===== config.mk =====
export PLATFORM = asap7
export DESIGN_NAME = fetch_unit
export DESIGN_NICKNAME = d
export VERILOG_FILES = /design/src/rtl/riscv_core_pkg.sv /design/src/rtl/fetch_pc_reg.sv /design/src/rtl/fetch_unit.sv
export SDC_FILE = /design/constraint.sdc
export NUM_CORES = 1
export LEC_CHECK = 0
export ABC_AREA = 1
export BUFFER_PORTS_ARGS = -buffer_cell BUFx2_ASAP7_75t_R
export CORE_ASPECT_RATIO = 0.75
export CORE_MARGIN = 1
export CORE_UTILIZATION = 59
export CORNER = TC
export DETAILED_ROUTE_END_ITERATION = 12
export MAX_ROUTING_LAYER = M5
export PLACE_DENSITY = 0.91
export SKIP_CTS_REPAIR_TIMING = 1
export SYNTH_ARGS = -nofsm -noshare
export SYNTH_HDL_FRONTEND = slang
export SYNTH_SLANG_ARGS = --single-unit
export TNS_END_PERCENT = 10

===== constraint.sdc =====
# times in ps, capacitances in fF
create_clock -name clk -period 450 [get_ports clk]
set_input_delay 0 -clock clk [delete_from_list [all_inputs] [get_ports clk]]
set_output_delay 0 -clock clk [all_outputs]
set_load 2 [all_outputs]

===== src/rtl/riscv_core_pkg.sv =====
// Shared definitions for the multi-cycle RISC-V core: datapath width,
// fetch-stage FSM encoding and program-counter defaults.
package riscv_core_pkg;

  localparam int XLEN = 32;

  localparam logic [XLEN-1:0] DEFAULT_RESET_PC = 32'h0000_0000;
  localparam logic [XLEN-1:0] DEFAULT_PC_STEP  = 32'd4;

  typedef enum logic [1:0] {
    FETCH_IDLE = 2'd0,
    FETCH_REQ  = 2'd1,
    FETCH_DONE = 2'd2
  } fetch_state_e;

endpackage


===== src/rtl/fetch_pc_reg.sv =====
// Program counter with a pending-redirect slot and the next-PC select
// (sequential increment, live redirect target or stashed redirect target).
module fetch_pc_reg
  import riscv_core_pkg::*;
#(
  parameter logic [XLEN-1:0] RESET_PC = DEFAULT_RESET_PC,
  parameter logic [XLEN-1:0] PC_STEP  = DEFAULT_PC_STEP
) (
  input  logic            clk,
  input  logic            reset,
  input  logic            i_load,
  input  logic            i_capture,
  input  logic            i_advance,
  input  logic            i_redirect,
  input  logic [XLEN-1:0] i_target,
  output logic [XLEN-1:0] o_pc
);

  logic [XLEN-1:0] r_pc;
  logic [XLEN-1:0] r_pending;
  logic            r_pending_valid;
  logic [XLEN-1:0] w_pc_next;

  // NOTE: every variable assigned in always_comb gets a default first so no
  // path through the block leaves it unassigned, which would infer a latch.
  always_comb begin
    w_pc_next = r_pc;
    if (i_advance) begin
      // A redirect arriving with the ack beats a stashed one; both beat +STEP.
      if (i_redirect)           w_pc_next = i_target;
      else if (r_pending_valid) w_pc_next = r_pending;
      else                      w_pc_next = r_pc + PC_STEP;
    end else if (i_load) begin
      w_pc_next = i_target;
    end
  end

  // NOTE: sequential state uses non-blocking assignments so every register
  // samples pre-edge values regardless of statement order.
  always_ff @(posedge clk) begin
    if (reset) begin
      r_pc            <= RESET_PC;
      r_pending       <= '0;
      r_pending_valid <= 1'b0;
    end else begin
      r_pc <= w_pc_next;
      if (i_advance || i_load) begin
        r_pending_valid <= 1'b0;
      end else if (i_capture) begin
        r_pending       <= i_target;
        r_pending_valid <= 1'b1;
      end
    end
  end

  assign o_pc = r_pc;

endmodule


===== src/rtl/fetch_unit.sv =====
// Instruction fetch stage: PC ownership, req/ack to instruction memory and a
// one-cycle irEnable pulse. Optional macro FETCH_MISALIGN_CHECK_EN adds a
// misaligned-fetch fault instead of silently aligning the address.
module fetch_unit
  import riscv_core_pkg::*;
#(
  parameter logic [XLEN-1:0] RESET_PC = DEFAULT_RESET_PC,
  parameter logic [XLEN-1:0] PC_STEP  = DEFAULT_PC_STEP
) (
  input  logic            clk,
  input  logic            reset,
  input  logic            fetchStart,
  input  logic            pcLoad,
  input  logic [XLEN-1:0] pcTarget,
  output logic            memReq,
  output logic [XLEN-1:0] memAddr,
  input  logic            memAck,
  input  logic [XLEN-1:0] memRdata,
  output logic [XLEN-1:0] instOut,
  output logic            irEnable,
  output logic [XLEN-1:0] instPc,
  output logic [XLEN-1:0] pcOut,
  output logic            busy,
  output logic            fetchFault
);

  fetch_state_e    r_state;
  fetch_state_e    w_state_next;
  logic [XLEN-1:0] r_inst;
  logic [XLEN-1:0] r_inst_pc;
  logic            r_fault;
  logic [XLEN-1:0] w_pc;
  logic            w_in_idle;
  logic            w_in_req;
  logic            w_in_done;
  logic            w_load;
  logic            w_capture;
  logic            w_advance;
  logic            w_start_ok;
  logic            w_start_bad;

  assign w_in_idle = (r_state == FETCH_IDLE);
  assign w_in_req  = (r_state == FETCH_REQ);
  assign w_in_done = (r_state == FETCH_DONE);

  assign w_load    = pcLoad && (w_in_idle || w_in_done);
  assign w_capture = pcLoad && w_in_req && !memAck;
  assign w_advance = w_in_req && memAck;

`ifdef FETCH_MISALIGN_CHECK_EN
  logic [XLEN-1:0] w_start_addr;

  // A same-cycle redirect is the address the fetch would actually use.
  assign w_start_addr = pcLoad ? pcTarget : w_pc;
  assign w_start_bad  = w_in_idle && fetchStart && (w_start_addr[1:0] != 2'b00);
  assign w_start_ok   = w_in_idle && fetchStart && (w_start_addr[1:0] == 2'b00);
  assign memAddr      = w_pc;
`else
  assign w_start_bad  = 1'b0;
  assign w_start_ok   = w_in_idle && fetchStart;
  assign memAddr      = {w_pc[XLEN-1:2], 2'b00};
`endif

  fetch_pc_reg #(
    .RESET_PC (RESET_PC),
    .PC_STEP  (PC_STEP)
  ) u_pc_reg (
    .clk        (clk),
    .reset      (reset),
    .i_load     (w_load),
    .i_capture  (w_capture),
    .i_advance  (w_advance),
    .i_redirect (pcLoad),
    .i_target   (pcTarget),
    .o_pc       (w_pc)
  );

  always_comb begin
    w_state_next = r_state;
    unique case (r_state)
      FETCH_IDLE: if (w_start_ok) w_state_next = FETCH_REQ;
      FETCH_REQ:  if (memAck)     w_state_next = FETCH_DONE;
      FETCH_DONE:                 w_state_next = FETCH_IDLE;
      default:                    w_state_next = FETCH_IDLE;
    endcase
  end

  always_ff @(posedge clk) begin
    if (reset) r_state <= FETCH_IDLE;
    else       r_state <= w_state_next;
  end

  // instOut only moves on an ack edge so the IR never latches a partial word.
  always_ff @(posedge clk) begin
    if (reset) begin
      r_inst    <= '0;
      r_inst_pc <= '0;
      r_fault   <= 1'b0;
    end else begin
      r_fault <= w_start_bad;
      if (w_advance) begin
        r_inst    <= memRdata;
        r_inst_pc <= w_pc;
      end
    end
  end

  assign memReq     = w_in_req;
  assign irEnable   = w_in_done;
  assign busy       = !w_in_idle;
  assign instOut    = r_inst;
  assign instPc     = r_inst_pc;
  assign pcOut      = w_pc;
  assign fetchFault = r_fault;

endmodule


Word level (Yosys, flattened, before mapping)
Index checks and enable logic that the tools add are counted.
{"block": "classes", "n_mux": 7, "bitwise": 1, "eq_ne": 4, "n_addsub": 1, "reduce_logical": 14}
{"operator": "two-way mux 32 bit", "count": 4}
{"operator": "adder 32 x 3 -> 32 bit (second input constant)", "count": 1}
{"operator": "logical AND 1 bit", "count": 5}
{"operator": "two-way mux 2 bit", "count": 2}
{"operator": "case mux 2 bit (2 select lines)", "count": 1}
{"operator": "AND reduction 2 bit", "count": 2}
{"operator": "== test 2 x 1 -> 1 bit (second input constant)", "count": 1}
{"operator": "== test 2 bit (second input constant)", "count": 1}
{"operator": "logical NOT 1 bit", "count": 2}
{"operator": "logical NOT 2 bit", "count": 1}
{"operator": "logical OR 1 bit", "count": 2}
{"operator": "!= test 2 x 1 -> 1 bit (second input constant)", "count": 1}
{"operator": "!= test 2 bit (second input constant)", "count": 1}
{"operator": "nonzero test 2 bit", "count": 1}
{"operator": "OR reduction 2 bit", "count": 1}
{"operator": "inverter 1 bit", "count": 1}
{"block": "word_totals", "ff_bits": 131}

Logic depth before layout (Yosys ltp)
Gate-level depths: netlist of the first run.
{"block": "depth", "depth_word": 6, "mapped_depth": 9, "ltp_nobuf": 9}

Cells and area by module
From an unflattened synthesis of the first run, not the netlist that was laid out.
{"block": "unflattened", "hier_cells": 908, "hier_area_um2": 114.730}
{"module": "fetch_pc_reg", "seq_area_each_um2": 18.954, "n_inst": 1, "cells_per_inst": 501, "area_each_um2": 60.536}
{"module": "fetch_unit", "seq_area_each_um2": 19.246, "n_inst": 1, "cells_per_inst": 407, "area_each_um2": 54.194}

Worst setup path before layout of the first run
Ideal clock, no wire load.
{"block": "synth_timing", "kind": "reg-to-reg", "start": "reg r_state[0]", "end": "reg u_pc_reg.r_pc[0], in the netlist u_pc_reg.o_pc[0]", "t_required_ps": 429.4, "slack_ps": 195.1, "setup_time_ps": 20.6, "t_arrival_ps": 234.3, "stages_incl_launch_ff": 10, "path_cell_list": "DFFHQNx1 > INVx2 > AND3x4 > INVx3 > NAND2x2 > INVx2 > BUFx6f > AO21x1 > AO21x1 > AOI21x1"}
{"block": "synth_between", "elab_chain_len": 4}
{"item": "start: declaration", "line": "fetch_unit.sv:27", "rtl": "fetch_state_e r_state;"}
{"item": "start signal: assignment", "line": "fetch_unit.sv:90", "rtl": "else r_state <= w_state_next;"}
{"item": "== test 2 bit / logical NOT 2 bit (equally long branches)", "line": "fetch_unit.sv:44, fetch_unit.sv:42"}
{"item": "logical OR 1 bit", "line": "fetch_unit.sv:46", "rtl": "assign w_load = pcLoad && (w_in_idle || w_in_done);"}
{"item": "logical AND 1 bit", "line": "fetch_unit.sv:46"}
{"item": "nonzero test 2 bit (no source line)"}
{"item": "end signal: assignment", "line": "fetch_pc_reg.sv:46", "rtl": "r_pc <= w_pc_next;"}
{"item": "end: declaration", "line": "fetch_pc_reg.sv:19", "rtl": "logic [XLEN-1:0] r_pc;"}
Parallel ways exist; a longest one is shown, timed or not.
A chain may end at the register's enable or synchronous reset.

Worst setup path in the final report of the first run
{"block": "layout_timing", "start": "reg r_state[0]", "end": "reg u_pc_reg.r_pc[19], in the netlist u_pc_reg.o_pc[19]"}
The elaborated chain is that of the path after synthesis.

==> impl_metrics.ini, run 1 <==
[global_route]
grt_first_pass_wirelength_um = 3560
grt_overflow = 0
grt_max_degree = 66
grt_pass1_vias = 7120
grt_usage_pct = 15.5

[worst_setup_path]
cp.arrival_ps = 439
end_kind = register
reg2reg_depth = 9
critical_path.max_stage_delay_ps = 73
cp-start-kind = register
crit_type = register to register
reg2reg_from = r_state[0]
crit_chain = INVx2 > AND3x4 > INVx3 > NAND2x2 > INVx2 > BUFx6f > AO21x1 > AOI21x1 > BUFx2
critPathLaunch = r_state[0]
cpMaxStageDelayCell = DFFHQNx1
critPathRequiredTime_ps = 521
cp_common_cell = INVx2
path_max_fanout = 27

[sta]
fin_skew_ps = 5.17
tightest_slew_ps = 217
fin_hold_ws_ps = -46.5
setup_viol = 0
rsz0062_at_grt = false
fin_setup_tns_ps = 0
drv_slew = 0
hold_viol = 58
min_period_over_period_pct = 81.7
fmax_ghz = 2.72
fin_crit_ps = 368
maxSlewHeadroom_pct = 32.1

[detailed_routing]
route.m4.wl_um = 386
wl_per_cell_um = 2.04
vias = 9076
drt-total-wl_um = 2710
route.m3.wl_um = 1220
drtAntennaViolNets = 0
drtIter0Drc = 119
routed_via_density = 6.83
drt-m2-wl_um = 993
firstDrtPassIters = 4
drc = 0

[final_layout]
utilization_pct = 79.4
area_growth_pct = 32.9
drive_gt1_share_pct = 56.6
fillers = 698
fin_area_um2 = 137
final_cells = 1329
nNetsFinal = 1301
diodes = 0

[worst_hold_path]
min_path_type = input port to register
hold_depth = 4
hp-start = pcTarget[3]

[placed_design]
port_buffers = 197
place_hpwl_um = 1680
placedInstanceArea_um2 = 114
placedCellCount = 1073
routabilityCongestion = 0.613

[yosys]
async_reset_ff_share_pct = 0
avgSynthCellArea_um2 = 0.119
netlist_top_cells_count = OA21x2 (195), INVx1 (135), DFFHQNx1 (131)
syn_area_um2 = 103
synth_area_leader_cell = DFFHQNx1
ys_seq_elements = 131
ys_top_cells_by_area = DFFHQNx1 (37%), OA21x2 (19%), AOI21x1 (7.0%)
netlist_instances = 868
yosysWarnings = 1
yosysMostFrequentCell = OA21x2
seq_area_frac_synth_pct = 37.0
yosysUniqueCellTypes = 28
ys.flop_type = DFFHQNx1
synth_top_area_share_pct = 37.0

[cts]
clkTransAtPathRegs_ps = 15
cts_inserted_buffers = 17
max-clock-path-buffers = 2
tritoncts = built
cts_sinks = 131
cts_root_buf = BUFx4
clock_latency_ps = 85
cts.htree.levels = 4

[floorplan]
rows = 42
core-area_um2 = 173
die_width_um = 17.3
fp.dieArea_um2 = 232
dieHeight_um = 13.5
initial_core_util_pct = 59.8
io_pins = 201

[power_and_ir_drop]
p_leak_nw = 134
peakVddDrop_v = 0.00513
powerDensity_nw_per_um2 = 7610

[run_status]
violations = hold timing
outcome = finished with violations

[job]
cap_violations = 0
-- cells in the final DEF, fill, tap and decap left out --
cell type  instances
BUFx2            421
OA21x2           195
INVx1            134
DFFHQNx1         130
AO21x1            68
AOI21x1           62
NOR2x1            53
NAND2x1           45
OAI21x1           27
AND2x2            19
BUFx10            19
XOR2x2            13
BUFx3              6
INVx2              5
INVx3              5
OR3x1              5
AND3x1             5
NOR2x2             4
NAND3x1            4
BUFx24             4
TIELOx1            3
BUFx4f             3
OA211x2            2
NAND2x2            2
NOR3x1             2
AND3x4             1
XOR2x1             1
XNOR2x2            1
AO32x1             1
BUFx4              1
INVx5              1
INVx6              1
BUFx6f             1
DFFHQNx2           1
-- state kept, by name, summed over array words and instances, names as in the netlist --
register                  flops
u_pc_reg.r_pending           32
u_pc_reg.r_pending_valid      1
instOut                      32
u_pc_reg.o_pc                32
r_state                       2
instPc                       32
-- layer usage --
layer | GRT usage [%] | part of all wire (%)
M2 | 30.8 | 37
M3 | 19.0 | 45
M4 | 5.08 | 14
M5 | 4.10 | 3.8
M6 | - | 0
M7 | - | 0
-- power breakdown --
part           switching [mW]  leakage, nW  internal (mW)
Combinational           0.107         95.3          0.109
Clock                   0.151         9.51          0.280
Sequential             0.0186         29.3          0.377
-- worst max-delay path, delay by kind of cell, from the launching register on --
kind | cells | cell delay (ps)
simple gates | 2 | 60
flops | 1 | 73
buf+inv | 5 | 157
compound gates | 2 | 46
-- per-stage QoR --
stage,setup WS [ps],power (mW)
6_report,82.2,1.04
5_1_grt,73.0,1.06
4_1_cts,117,1.00
3_5_place_dp,118,0.582
3_3_place_gp,126,0.580
2_1_floorplan,195,0.539
-- path summary, 6_finish.rpt --
path              slack (ps)                    end
setup / recovery          82      u_pc_reg.o_pc[19]
hold / removal           -47  u_pc_reg.r_pending[3]
setup reg to reg          82      u_pc_reg.o_pc[19]
hold reg to reg           52  u_pc_reg.r_pending[5]
-- cell type report --
class                      instances  area (µm²)  area share, %
multi-input combinational        510        52.2           38.0
sequential                       131        38.2           27.9
timing repair buffer             429        31.6           23.0
inverter                         140        6.23           4.54
clock buffer                      26        5.88           4.28
tap                               84        2.45           1.79
clock inverter                     6       0.510          0.372
tie                                3       0.131         0.0957
-- cells by family after synthesis --
kind of cell / Yosys count / synth area share [%]
other: 1 / 0.0424
AND/OR/NAND/NOR: 140 / 12.7
XOR/XNOR: 15 / 2.35
AO/OA/AOI/OAI: 355 / 35.5
buffers and inverters: 226 / 12.4
flip-flops: 131 / 37.0
(Power assumes the default switching activity.)
==> inputs of run 2 (changes only) <==
ABC_AREA = 0   (was 1)
CORE_UTILIZATION = 54   (was 59)
PLACE_DENSITY = 0.85   (was 0.91)
clock period = 340 ps   (was 450 ps; I/O delays follow)
==> run 2 against run 1 <==
The run still ends with hold timing unresolved; fmax increased by 17%; global-route usage decreased by 0.60 points; wire length decreased by 4.2%; sequential share of layout area increased by 1.3 points; die area increased by 2.2%; critical path type unchanged; highest routed layer unchanged.
==> impl_metrics.ini, run 2 <==
[run_status]
outcome = finished with violations
violations = hold timing

[worst_hold_path]
min_path_type = input port to register

[floorplan]
core-area_um2 = 175
initial_core_util_pct = 55.5
die_width_um = 17.5
dieHeight_um = 13.6
rows = 42
fp.dieArea_um2 = 237
io_pins = 201

[global_route]
grt_usage_pct = 14.9
grt_max_degree = 71
grt_pass1_vias = 6993
grt_first_pass_wirelength_um = 3470
grt_overflow = 0

[yosys]
netlist_instances = 778
synth_top_area_share_pct = 39.5
netlist_top_cells_count = DFFHQNx1 (131), OA211x2 (124), INVx1 (112)
avgSynthCellArea_um2 = 0.124
syn_area_um2 = 96.8
ys_seq_elements = 131
yosysUniqueCellTypes = 32
async_reset_ff_share_pct = 0
ys.flop_type = DFFHQNx1
seq_area_frac_synth_pct = 39.5
yosysWarnings = 1
ys_top_cells_by_area = DFFHQNx1 (39%), OA211x2 (15%), NAND2x1 (8.9%)
yosysMostFrequentCell = DFFHQNx1
synth_area_leader_cell = DFFHQNx1

[sta]
maxSlewHeadroom_pct = 49.3
fmax_ghz = 3.18
drv_slew = 0
rsz0062_at_grt = false
hold_viol = 5
fin_hold_ws_ps = -29.6
tightest_slew_ps = 162
min_period_over_period_pct = 92.5
fin_crit_ps = 315
setup_viol = 0
fin_skew_ps = 6.11
fin_setup_tns_ps = 0

[detailed_routing]
drtAntennaViolNets = 0
route.m4.wl_um = 363
route.m3.wl_um = 1210
drtIter0Drc = 222
drt-m2-wl_um = 896
vias = 8845
wl_per_cell_um = 2.09
routed_via_density = 7.14
drc = 0
drt-total-wl_um = 2590
firstDrtPassIters = 4

[final_layout]
final_common_cell = BUFx2
drive_gt1_share_pct = 57.7
seq_area_um2 = 38.2
area_growth_pct = 35.2
diodes = 0
multi_input_area_um2 = 46.4
final_cells = 1239
mostFrequentLayoutCells = BUFx2 (406), DFFHQNx1 (131), OA211x2 (124)
fillers = 777
nNetsFinal = 1213

[worst_setup_path]
path_max_fanout = 11
crit_type = register to register
regToRegSetupSlack_ps = 25
cp.arrival_ps = 392
critPathRequiredTime_ps = 417
cp-start-kind = register
end_kind = register

[cts]
cts.htree.levels = 4
clock_latency_ps = 85
cts_inserted_buffers = 17
cts_sinks = 131
max-clock-path-buffers = 2
tritoncts = built
clkTransAtPathRegs_ps = 15
cts_root_buf = BUFx4

[power_and_ir_drop]
p_leak_nw = 128
powerDensity_nw_per_um2 = 10000
power_mw = 1.31
peakVddDrop_v = 0.00636

[placed_design]
port_buffers = 197
routabilityCongestion = 0.687
place_hpwl_um = 1630
placedCellCount = 1000

[job]
cap_violations = 0
-- run 2: path summary, 6_finish.rpt --
path,cells past startpoint,startpoint,end
worst min-delay path,3,memRdata[24],instOut[24]
worst max-delay path,6,u_pc_reg.o_pc[6],u_pc_reg.o_pc[31]
worst min register to register,1,u_pc_reg.o_pc[22],u_pc_reg.o_pc[22]
worst max register to register,6,u_pc_reg.o_pc[6],u_pc_reg.o_pc[31]
-- run 2: worst max-delay path, cell delays in order, from the launching register on --
cell      delay (ps)
DFFHQNx1          54
OR5x1             60
BUFx3             36
OR3x1             48
OR3x1             39
OR5x1             45
AND5x1            24
-- run 2: per-stage QoR --
stage / cell area [µm²] / utilization, % / setup WS (ps)
finish: 131 / 75.0 / 25.4
global placement: 110 / 62.9 / 40.3
CTS: 116 / 66.3 / 29.3
floorplan: 96.9 / - / 43.6
detailed placement: 110 / 62.9 / 34.1
global route: 131 / 75.0 / 17.7
-- run 2: where the power goes --
group / leakage (nW) / switching, mW / internal [mW]
clock: 8.69 / 0.188 / 0.345
combinational: 89.7 / 0.127 / 0.134
sequential: 29.2 / 0.0192 / 0.498
total: 128 / 0.335 / 0.977
-- run 2: layout make-up --
type | instances | area share, %
clock buffers | 27 | 4.29
flip-flops and latches | 131 | 29.2
repair buffers | 442 | 25.2
clock inverters | 3 | 0.189
inverters | 112 | 3.75
multi-input cells | 437 | 35.5
tie cells | 3 | 0.100
well taps | 84 | 1.87
-- run 2: layer usage --
metal,vias to the layer above,global-route usage (%),share of wire (%)
M2,4527,27.7,35
M6,0,-,0
M1,3351,-,-
M5,0,4.46,4.8
M4,156,4.76,14
M3,811,19.6,47
M7,-,-,0
-- run 2: logic make-up (layout without fill, tap and decap cells) --
| group | after synthesis | after routing | share of synthesized area (%) |
|---|---|---|---|
| AO/OA/AOI/OAI | 200 | 200 | 25.1 |
| other | 1 | 3 | 0.0452 |
| XOR/XNOR | 7 | 7 | 1.17 |
| buffers and inverters | 209 | 584 | 12.6 |
| flip-flops | 131 | 131 | 39.5 |
| AND/OR/NAND/NOR | 230 | 230 | 21.6 |
==> inputs of run 3 (changes only) <==
REMOVE_ABC_BUFFERS = 1   (was unset)
SLEW_MARGIN = 20   (was unset)
==> run 3 against run 2 <==
The run still ends with hold timing unresolved; design area down 0.86%; core utilization is 0.64 points lower; critical path depth unchanged; non-clock buffer count is 3 higher; total power fell by 8.4%.
==> impl_metrics.ini, run 3 (synthesis results as in run 2) <==
[global_route]
gr-max-usage-layer = M2
grt_max_degree = 87
grt_usage_pct = 14.3
globalRoutem2Util_pct = 26.5
grt_first_pass_wirelength_um = 3350
use_m3_pct = 19.1
gr-usage-m4_pct = 4.73
grt_overflow = 0
grt_pass1_vias = 6857

[final_layout]
area_growth_pct = 34.0
mostFrequentLayoutCells = BUFx2 (408), DFFHQNx1 (131), OA211x2 (124)
drive_gt1_share_pct = 57.8
nNetsFinal = 1216
final_common_cell = BUFx2
diodes = 0

[floorplan]
die_width_um = 17.5
io_pins = 201
core-area_um2 = 175
dieHeight_um = 13.6
rows = 42
initial_core_util_pct = 55.5
fp.dieArea_um2 = 237

[worst_setup_path]
path_max_fanout = 42
cp-start-kind = register
cp.arrival_ps = 395
crit_chain = INVx1 > OR3x1 > BUFx3 > OR2x2 > BUFx2 > OA211x2
crit_type = register to register
cpMaxStageDelayCell = DFFHQNx1
end_kind = register
critical_path.max_stage_delay_ps = 75
reg2reg_from = r_state[1]
critPathLaunch = r_state[1]
critPathRequiredTime_ps = 414

[placed_design]
place_ws_ps = 36.0
routabilityCongestion = 0.629
place_hpwl_um = 1600
port_buffers = 197

[cts]
cts_inserted_buffers = 17
cts_sinks = 131
cts.htree.levels = 4
tritoncts = built
max-clock-path-buffers = 2
clock_latency_ps = 84
clkTransAtPathRegs_ps = 14
cts_root_buf = BUFx4

[detailed_routing]
drt-total-wl_um = 2460
routed_via_density = 6.94
drc = 0
vias = 8601
drtAntennaViolNets = 0
firstDrtPassIters = 4
drtIter0Drc = 242
wl_per_cell_um = 1.98

[sta]
setup_viol = 0
fin_hold_ws_ps = -29.0
hold_viol = 3
fin_skew_ps = 6.27
min_period_over_period_pct = 94.4
tightest_slew_ps = 188
fmax_ghz = 3.12
maxSlewHeadroom_pct = 41.1
finalWorstSetupSlack_ps = 19.2
drv_slew = 0
fin_crit_ps = 321
rsz0062_at_grt = false
fin_setup_tns_ps = 0

[power_and_ir_drop]
peakVddDrop_v = 0.00586
powerDensity_nw_per_um2 = 9260
p_leak_nw = 126

[worst_hold_path]
hp-start = memRdata[26]
min_path_type = input port to register

[job]
cap_violations = 0

[run_status]
outcome = finished with violations
violations = hold timing
-- run 3: cell types whose count changed in the layout (fill, tap and decap cells not counted) --
cell    delta
INVx3      +2
BUFx2      +2
BUFx24     -2
BUFx4f     +1
INVx5      -1
BUFx3      +3
BUFx10     -4
-- run 3: critical path, delay by kind of cell, from the launching register on --
family                 cells  cell delay, ps
buffers and inverters      3              94
AND/OR/NAND/NOR            2              81
flip-flops                 1              75
AO/OA/AOI/OAI              1              34
-- run 3: power breakdown --
group / leakage, nW / total, mW / internal (mW) / switching [mW]
logic: 90.2 / 0.262 / 0.135 / 0.127
registers: 29.2 / 0.516 / 0.499 / 0.0173
clock network: 6.33 / 0.424 / 0.249 / 0.176
-- run 3: area by class of cell --
class | count | area, µm²
clock buffers | 24 | 4.18
repair buffers | 445 | 33.2
multi-input cells | 437 | 46.4
tie cells | 3 | 0.131
flip-flops and latches | 131 | 38.2
clock inverters | 4 | 0.292
fillers | 858 | 44.8
inverters | 112 | 4.91
well taps | 84 | 2.45
-- run 3: per-layer routing --
| layer | share of wire, % | wire (µm) | vias up |
|---|---|---|---|
| M3 | 46 | 1140 | 654 |
| M2 | 36 | 886 | 4468 |
| M5 | 4.8 | 117 | 0 |
| M7 | 0 | 0 | - |
| M1 | - | - | 3353 |
| M4 | 13 | 320 | 126 |
| M6 | 0 | 0 | 0 |
-- run 3: path summary, 6_finish.rpt --
kind,end,slack [ps],cells past startpoint
max reg2reg,instOut[1],19,6
max,instOut[1],19,6
min reg2reg,instOut[25],76,2
min,instOut[26],-29,3
-- run 3: through the flow --
stage | power [mW] | util [%] | instance area, µm² | cells
after floorplan | 0.671 | - | 89.6 | 683
after global placement | 0.748 | 63.0 | 110 | 1003
after detailed placement | 0.750 | 63.0 | 110 | 1003
after CTS | 1.16 | 65.6 | 115 | 1031
after global routing | 1.23 | 74.3 | 130 | 1240
final | 1.20 | 74.3 | 130 | 1240
